===== src/rtl/lif_array_scheduler_if.sv =====
// Spike-event stream between the LIF scheduler and the downstream consumer.
// The master side owns the event FIFO head; the slave side returns ready.
interface lif_array_scheduler_if #(
    parameter int ID_W = 2
);
    logic            ev_valid;
    logic            ev_ready;
    logic [ID_W-1:0] ev_id;

    modport master (
        output ev_valid,
        output ev_id,
        input  ev_ready
    );

    modport slave (
        input  ev_valid,
        input  ev_id,
        output ev_ready
    );
endinterface


===== src/rtl/lif_array_scheduler.sv =====
// Time-multiplexed leaky-integrate-fire array. One shared update datapath walks
// the neurons in index order on every tick. Spikes become neuron-ID events in a
// first-word-fall-through FIFO. A full FIFO stalls the sweep, so no event is lost.
module lif_array_scheduler #(
    parameter int         NUM_NEURONS = 4,
    parameter int         ID_W        = 2,
    parameter int         FIFO_DEPTH  = 4,
    parameter logic [7:0] THRESH_RST  = 8'd230
) (
    input  logic                  clk,
    input  logic                  rst_n,
    input  logic                  cur_we,
    input  logic [ID_W-1:0]       cur_addr,
    input  logic [7:0]            cur_data,
    input  logic                  thr_we,
    input  logic [7:0]            thr_data,
    input  logic                  tick,
    output logic                  busy,
    output logic                  sweep_done,
    output logic                  overrun,
    lif_array_scheduler_if.master ev,
    input  logic [ID_W-1:0]       rd_addr,
    output logic [7:0]            rd_state
);

    localparam int PTR_W = $clog2(FIFO_DEPTH);
    localparam int CNT_W = PTR_W + 1;

    typedef enum logic [1:0] {
        IDLE = 2'd0,
        RUN  = 2'd1,
        DONE = 2'd2
    } fsm_t;

    fsm_t            state_q, state_d;
    logic [ID_W-1:0] idx_q;
    logic [7:0]      thr_q;
    logic            overrun_q;
    logic            in_run;

    logic [7:0] state_mem [NUM_NEURONS];
    logic [7:0] cur_mem   [NUM_NEURONS];

    logic [ID_W-1:0]  fifo_mem [FIFO_DEPTH];
    logic [PTR_W-1:0] wr_ptr, rd_ptr;
    logic [CNT_W-1:0] count;
    logic             fifo_full, fifo_empty;

    logic [7:0] s_cur, c_cur, next_val;
    logic [9:0] sum;
    logic       spike, last, pop, stall, advance, push;

    // Datapath operands for the neuron under the pointer.
    assign s_cur = state_mem[idx_q];
    assign c_cur = cur_mem[idx_q];
    assign spike = (s_cur >= thr_q);
    assign last  = (idx_q == ID_W'(NUM_NEURONS - 1));

    // Leak is s*(7/8) built from shifts. The sum fits in 10 bits, so it saturates instead of wrapping.
    assign sum      = {2'b00, c_cur} + {3'b000, s_cur[7:1]} + {4'b0000, s_cur[7:2]} + {5'b00000, s_cur[7:3]};
    assign next_val = (sum > 10'd255) ? 8'hFF : sum[7:0];

    // FIFO status and handshake.
    assign fifo_empty = (count == '0);
    assign fifo_full  = (count == CNT_W'(FIFO_DEPTH));
    assign pop        = !fifo_empty && ev.ev_ready;

    // A spike that cannot be queued holds the sweep. A same-cycle pop frees a slot.
    assign stall   = in_run && spike && fifo_full && !pop;
    assign advance = in_run && !stall;
    assign push    = advance && spike;

    // FSM state register.
    always_ff @(posedge clk or negedge rst_n) begin
        // NOTE: clocked state uses non-blocking assignments so every flop samples pre-edge values.
        if (!rst_n) state_q <= IDLE;
        else        state_q <= state_d;
    end

    // FSM next-state logic.
    always_comb begin
        // NOTE: default first, so no path leaves state_d unassigned and no latch is inferred.
        state_d = state_q;
        case (state_q)
            IDLE:    if (tick) state_d = RUN;
            RUN:     if (advance && last) state_d = DONE;
            DONE:    state_d = IDLE;
            default: state_d = IDLE;
        endcase
    end

    // FSM outputs.
    always_comb begin
        busy       = 1'b0;
        sweep_done = 1'b0;
        in_run     = 1'b0;
        case (state_q)
            RUN: begin
                busy   = 1'b1;
                in_run = 1'b1;
            end
            DONE: begin
                busy       = 1'b1;
                sweep_done = 1'b1;
            end
            default: ;
        endcase
    end

    // Neuron pointer: parked at 0 while idle, advances only on unstalled RUN cycles.
    always_ff @(posedge clk or negedge rst_n) begin
        if (!rst_n)               idx_q <= '0;
        else if (state_q == IDLE) idx_q <= '0;
        else if (advance)         idx_q <= idx_q + 1'b1;
    end

    // Threshold register and the sticky overrun flag.
    always_ff @(posedge clk or negedge rst_n) begin
        if (!rst_n) begin
            thr_q     <= THRESH_RST;
            overrun_q <= 1'b0;
        end else begin
            if (thr_we)        thr_q     <= thr_data;
            if (tick && busy)  overrun_q <= 1'b1;
        end
    end

    // Membrane and current register files. The update reads the pre-edge current,
    // so a same-cycle write to the active neuron lands for the next sweep.
    always_ff @(posedge clk or negedge rst_n) begin
        // NOTE: these register files are software-visible and must read 0 after reset, so they
        // are reset. The FIFO storage below is not, because its empty state hides stale entries.
        if (!rst_n) begin
            for (int i = 0; i < NUM_NEURONS; i++) begin
                state_mem[i] <= 8'd0;
                cur_mem[i]   <= 8'd0;
            end
        end else begin
            if (cur_we)  cur_mem[cur_addr] <= cur_data;
            if (advance) state_mem[idx_q]  <= spike ? 8'd0 : next_val;
        end
    end

    // FIFO storage, written at the tail.
    always_ff @(posedge clk) begin
        if (push) fifo_mem[wr_ptr] <= idx_q;
    end

    // FIFO pointers and occupancy. A push and a pop in one cycle leave the count unchanged.
    always_ff @(posedge clk or negedge rst_n) begin
        if (!rst_n) begin
            wr_ptr <= '0;
            rd_ptr <= '0;
            count  <= '0;
        end else begin
            if (push) wr_ptr <= wr_ptr + 1'b1;
            if (pop)  rd_ptr <= rd_ptr + 1'b1;
            case ({push, pop})
                2'b10:   count <= count + 1'b1;
                2'b01:   count <= count - 1'b1;
                default: ;
            endcase
        end
    end

    assign overrun     = overrun_q;
    assign ev.ev_valid = !fifo_empty;
    assign ev.ev_id    = fifo_mem[rd_ptr];
    assign rd_state    = state_mem[rd_addr];

endmodule

===== src/flat_wrapper.sv =====
// flat-port wrapper written by rule: the top's interface ports become plain ports
module lif_array_scheduler_flat 
#(
    parameter int         NUM_NEURONS = 4,
    parameter int         ID_W        = 2,
    parameter int         FIFO_DEPTH  = 4,
    parameter logic [7:0] THRESH_RST  = 8'd230
)
  (clk, rst_n, cur_we, cur_addr, cur_data, thr_we, thr_data, tick, busy, sweep_done, overrun, rd_addr, rd_state, ev_ev_valid, ev_ev_id, ev_ev_ready);
  lif_array_scheduler_if #(.ID_W(ID_W)) ev_i ();
  input  logic clk;
  input  logic rst_n;
  input  logic cur_we;
  input  logic [ID_W-1:0] cur_addr;
  input  logic [7:0] cur_data;
  input  logic thr_we;
  input  logic [7:0] thr_data;
  input  logic tick;
  output logic busy;
  output logic sweep_done;
  output logic overrun;
  input  logic [ID_W-1:0] rd_addr;
  output logic [7:0] rd_state;
  output wire logic [$bits(ev_i.ev_valid)-1:0] ev_ev_valid;
  output wire logic [$bits(ev_i.ev_id)-1:0] ev_ev_id;
  input wire logic [$bits(ev_i.ev_ready)-1:0] ev_ev_ready;
  assign ev_ev_valid = ev_i.ev_valid;
  assign ev_ev_id = ev_i.ev_id;
  assign ev_i.ev_ready = ev_ev_ready;
  lif_array_scheduler #(.NUM_NEURONS(NUM_NEURONS), .ID_W(ID_W), .FIFO_DEPTH(FIFO_DEPTH), .THRESH_RST(THRESH_RST)) u_core (.clk(clk), .rst_n(rst_n), .cur_we(cur_we), .cur_addr(cur_addr), .cur_data(cur_data), .thr_we(thr_we), .thr_data(thr_data), .tick(tick), .busy(busy), .sweep_done(sweep_done), .overrun(overrun), .ev(ev_i), .rd_addr(rd_addr), .rd_state(rd_state));
endmodule

===== config.mk =====
export PLATFORM = ihp-sg13g2
export DESIGN_NAME = lif_array_scheduler_flat
export DESIGN_NICKNAME = d
export VERILOG_FILES = /design/src/rtl/lif_array_scheduler_if.sv /design/src/rtl/lif_array_scheduler.sv /design/src/flat_wrapper.sv
export SDC_FILE = /design/constraint.sdc
export NUM_CORES = 1
export LEC_CHECK = 0
export BUFFER_PORTS_ARGS = -buffer_cell sg13g2_buf_4
export CAP_MARGIN = 20
export CORE_ASPECT_RATIO = 0.6
export CORE_MARGIN = 20
export CORE_UTILIZATION = 50
export CTS_CLUSTER_DIAMETER = 30
export DETAILED_ROUTE_END_ITERATION = 10
export PLACE_DENSITY_LB_ADDON = 0.3
export SYNTH_ARGS = -nofsm -noshare
export SYNTH_HDL_FRONTEND = slang
export SYNTH_SLANG_ARGS = --single-unit

===== constraint.sdc =====
create_clock -name clk -period 3.05 [get_ports clk]
set_input_delay 0.1525 -clock clk [delete_from_list [all_inputs] [get_ports clk]]
set_output_delay 0.1525 -clock clk [all_outputs]
set_load 0.02 [all_outputs]

==> results list <==
- The flow ran to the end, but the final reports show violations.
- The final reports fail on fanout limit.
- For this run, the number of Yosys warnings is 1.
* Total CTS buffers: 17
- The mapped netlist covers 10600 um2.
- Fillers: 1059
- Static timing analysis puts the maximum clock frequency at 0.347 GHz.
* Clock transition time at the flip-flop clock pins of the worst setup and hold paths: 0.03 ns
- Startpoint type of the worst setup path: register
- CP Data Required Time: 3.22 ns
* Count of vias placed by the detailed router: 4641
- WL/cell: 29.4 um
- For this floorplan the total number of well-tap instances is 0.
- Max Fanout on Critical Path: 8
- The critical path crosses 15 cells after its start point.
- For this run, the register share of the synthesized area comes to 0.425.
- Dividing the final minimum period by the clock period gives 0.944.
- The initial antenna violation count came to 0.
- Data on the critical path arrives at its endpoint at 3.05 ns.
- Setup clock skew after layout: 0.0135 ns
- Fin Hold WS: 0.0232 ns
- The number of buffers and inverters on the critical path is 4.
- Mean instance size in the synthesized netlist: 17.8 um2
- The cell sitting at the root of the clock tree is a sg13g2_buf_8.
- Routed length on Metal4: 419 um
- Entering global routing, the biggest net connects 17 pins.
* GR Util All Layers: 0.0783
* Most used flip-flop cell after synthesis: sg13g2_dfrbpq_1
- On the critical path the largest part of the delay comes from buffers and inverters.
* Count of cells along the worst hold path: 2
- The clock drives 92 sinks.
- In this run the worst setup path begins at u_core.idx_q[0]$_DFFE_PN0P_.
- Final standard cell utilization of the core: 0.585
- Maximum Capacitance Violations: 0
- The first detailed-routing pass ran for 4 iterations.
* Largest area contributor in the synthesized netlist: sg13g2_dfrbpq_1
- Number of top-level pins: 40
* Final routed DRC violation total: 0
* Final nets: 707
* Total wirelength of the detailed-routed design: 20.1 mm
- Critical-path top delay cell: sg13g2_dfrbpq_1
- Setup violations remaining at the end of the flow were counted as 0.
- By count the netlist is led by sg13g2_dfrbpq_1 (92), sg13g2_mux2_1 (56), sg13g2_nand2_1 (46), sg13g2_a21oi_1 (40), sg13g2_o21ai_1 (38).
* Reg-to-reg startpoint: u_core.idx_q[0]$_DFFE_PN0P_
- Compared with the post-synthesis result, the final layout area differs by 13.4%.
- Level count of the clock H-tree: 4
- Post-Layout Inst Area: 12000 um2
* Routed Metal3 length: 10.2 mm
- TritonCTS built the clock tree.
- The critical path is of the reg -> reg type.
* Area share of the leading cell type in the synthesized netlist: 0.425
* Hold path start: thr_we
- The die covers 34900 um2.
* DIE WIDTH: 228 um
* Number of hold-slack violations in the final timing report: 0
- Normalized max-slew margin: 0.653
* Slew Limit Fails: 0
- The worst setup path is captured at a register.
* Crit path cell chain: buf_1 > mux4_1 > xnor2_1 > buf_2 > nand3_1 > a221oi_1 > or3_2 > nor2_2 > a221oi_1 > buf_1 > o21ai_1 > a221oi_1 > buf_2 > or2_1 > nand3_1
- The max-fanout violation count came to 1.
- Port-buffer cells: 39
* Class of the most critical hold timing path: in -> reg
- For the pin with the worst max-slew slack, the measured transition is 0.871 ns.
- Initial Util: 0.516
* Wire length of the first global-routing pass: 31.8 mm
* Final worst path period need: 2.88 ns
* Post-route Metal2 wirelength: 9.47 mm
- DRC violation total after the first TritonRoute iteration: 227
- Global placer's final weighted congestion: 0.486
- Clock tree buffer depth: 2
* Antenna cell count: 0
- Setup repair after global routing left no endpoint under its margin.
* Most frequent cell after synthesis: sg13g2_dfrbpq_1
* Highest cell delay on the worst timing path: 0.30 ns
- Total Negative Setup Slacks: 0 ns
* Post-DR vias/cell: 6.80
- Core Region: 20600 um2
- Of the cells placed in the final design, the portion with a size suffix greater than 1 is 0.113.
- Cell count after synthesis: 596
- Synthesized flop and latch total: 92
- The cell that appears most often on the critical path is sg13g2_a221oi_1.
- Number of library cell types mapped by synthesis: 38
* Total overflow reported by the global router: 0
- Once placement finished, the instance area stood at 11100 um2.
* Dpl hpwl: 15.6 mm
* Worst skew pair latency: 0.30 ns
- Cell Rows: 29
- Leading post-synthesis cells by cell area: sg13g2_dfrbpq_1 (42%), sg13g2_mux2_1 (9.6%), sg13g2_mux4_1 (9.0%)
* Number of cells traversed by the worst register-to-register path: 15
* Vias in the first global route: 4843
- Antenna Nets Post-Route: 0
- In this run the vertical extent of the chip is 153 um.
[sequential cells by signal, indices dropped and copies added, names as in the netlist]
name / cells
u_core.idx_q: 2
u_core.rd_ptr: 2
u_core.wr_ptr: 2
u_core.fifo_mem: 8
u_core.count: 3
u_core.thr_q: 8
u_core.state_q: 2
u_core.overrun: 1
u_core.state_mem: 32
u_core.cur_mem: 32
[cell type report]
class                      instances  area, um2  area share
timing repair buffer             106       1150      0.0955
sequential                        92       4510       0.375
inverter                          21        118     0.00980
multi-input combinational        435       5430       0.451
tie                                8       58.1     0.00483
clock buffer                      17        749      0.0623
clock inverter                     4       21.8     0.00181
[path summary, 6_finish.rpt]
path | slack, ns | endpoint
worst min register to register | 0.29 | u_core.overrun$_DFFE_PN0P_
worst max-delay path | 0.17 | u_core.state_mem[16]$_DFFE_PN0P_
max in group asynchronous | 2.18 | u_core.thr_q[6]$_DFFE_PN1P_
worst max register to register | 0.17 | u_core.state_mem[16]$_DFFE_PN0P_
worst min-delay path | 0.02 | u_core.thr_q[7]$_DFFE_PN1P_
min in group asynchronous | 0.06 | u_core.state_q[1]$_DFFE_PN0P_
[through the flow]
| step | instances | setup slack, ns |
|---|---|---|
| 3_3_place_gp | 652 | 0.210 |
| 6_report | 683 | 0.171 |
| 5_1_grt | 683 | 0.00110 |
| 2_1_floorplan | 603 | 0.684 |
| 3_5_place_dp | 652 | 0.108 |
| 4_1_cts | 678 | 0.0744 |
[cells in the final DEF, fill, tap and decap left out, types with 2 or more instances in the layout]
cell type | Yosys | layout
sg13g2_inv_1 | 19 | 23
sg13g2_a221oi_1 | 10 | 10
sg13g2_nor2_1 | 35 | 35
sg13g2_nand2_1 | 46 | 46
sg13g2_buf_2 | 14 | 9
sg13g2_inv_2 | 2 | 2
sg13g2_dlygate4sd3_1 | 0 | 7
sg13g2_and3_1 | 8 | 8
sg13g2_nand2b_1 | 25 | 25
sg13g2_nor2_2 | 4 | 4
sg13g2_o21ai_1 | 38 | 38
sg13g2_nor2b_1 | 12 | 12
sg13g2_dfrbpq_1 | 92 | 92
sg13g2_mux2_1 | 56 | 56
sg13g2_buf_1 | 24 | 50
sg13g2_nand4_1 | 9 | 9
sg13g2_mux4_1 | 25 | 25
sg13g2_xnor2_1 | 20 | 20
sg13g2_xor2_1 | 11 | 11
sg13g2_a21o_1 | 13 | 13
sg13g2_or3_1 | 5 | 5
sg13g2_buf_16 | 3 | 16
sg13g2_nand3_1 | 27 | 27
sg13g2_nor3_1 | 11 | 11
sg13g2_or2_1 | 12 | 12
sg13g2_buf_4 | 3 | 39
sg13g2_a21oi_1 | 40 | 40
sg13g2_a22oi_1 | 4 | 4
sg13g2_and2_1 | 12 | 12
sg13g2_nand3b_1 | 2 | 2
sg13g2_nor4_1 | 3 | 3
sg13g2_buf_8 | 3 | 2
sg13g2_nand2_2 | 2 | 2
sg13g2_tiehi | 1 | 8
[cells by family after synthesis]
logic type	Yosys count	share of synthesized area
compound gates	106	0.101
xor+xnor	31	0.0424
buf+inv	68	0.0631
flops	92	0.425
mux	81	0.186
other cells	1	0.000684
simple gates	217	0.182
[what timing repair did]
item,CTS,global route
resized for setup,0,3
endpoints found under the hold margin,5,2
setup buffers,0,3
setup endpoints to repair,0,32
hold buffers,5,2
[layer usage]
metal   global-route usage  part of all wire  vias to the layer above
Metal1                   -                 -                     2357
Metal2               0.170              0.47                     2181
Metal3               0.145              0.51                      101
Metal4                   0             0.021                        2
Metal5                   0           0.00020                        -
Power is not shown: default switching activity piles up to over one toggle a cycle in this logic, so the estimate is an artifact.
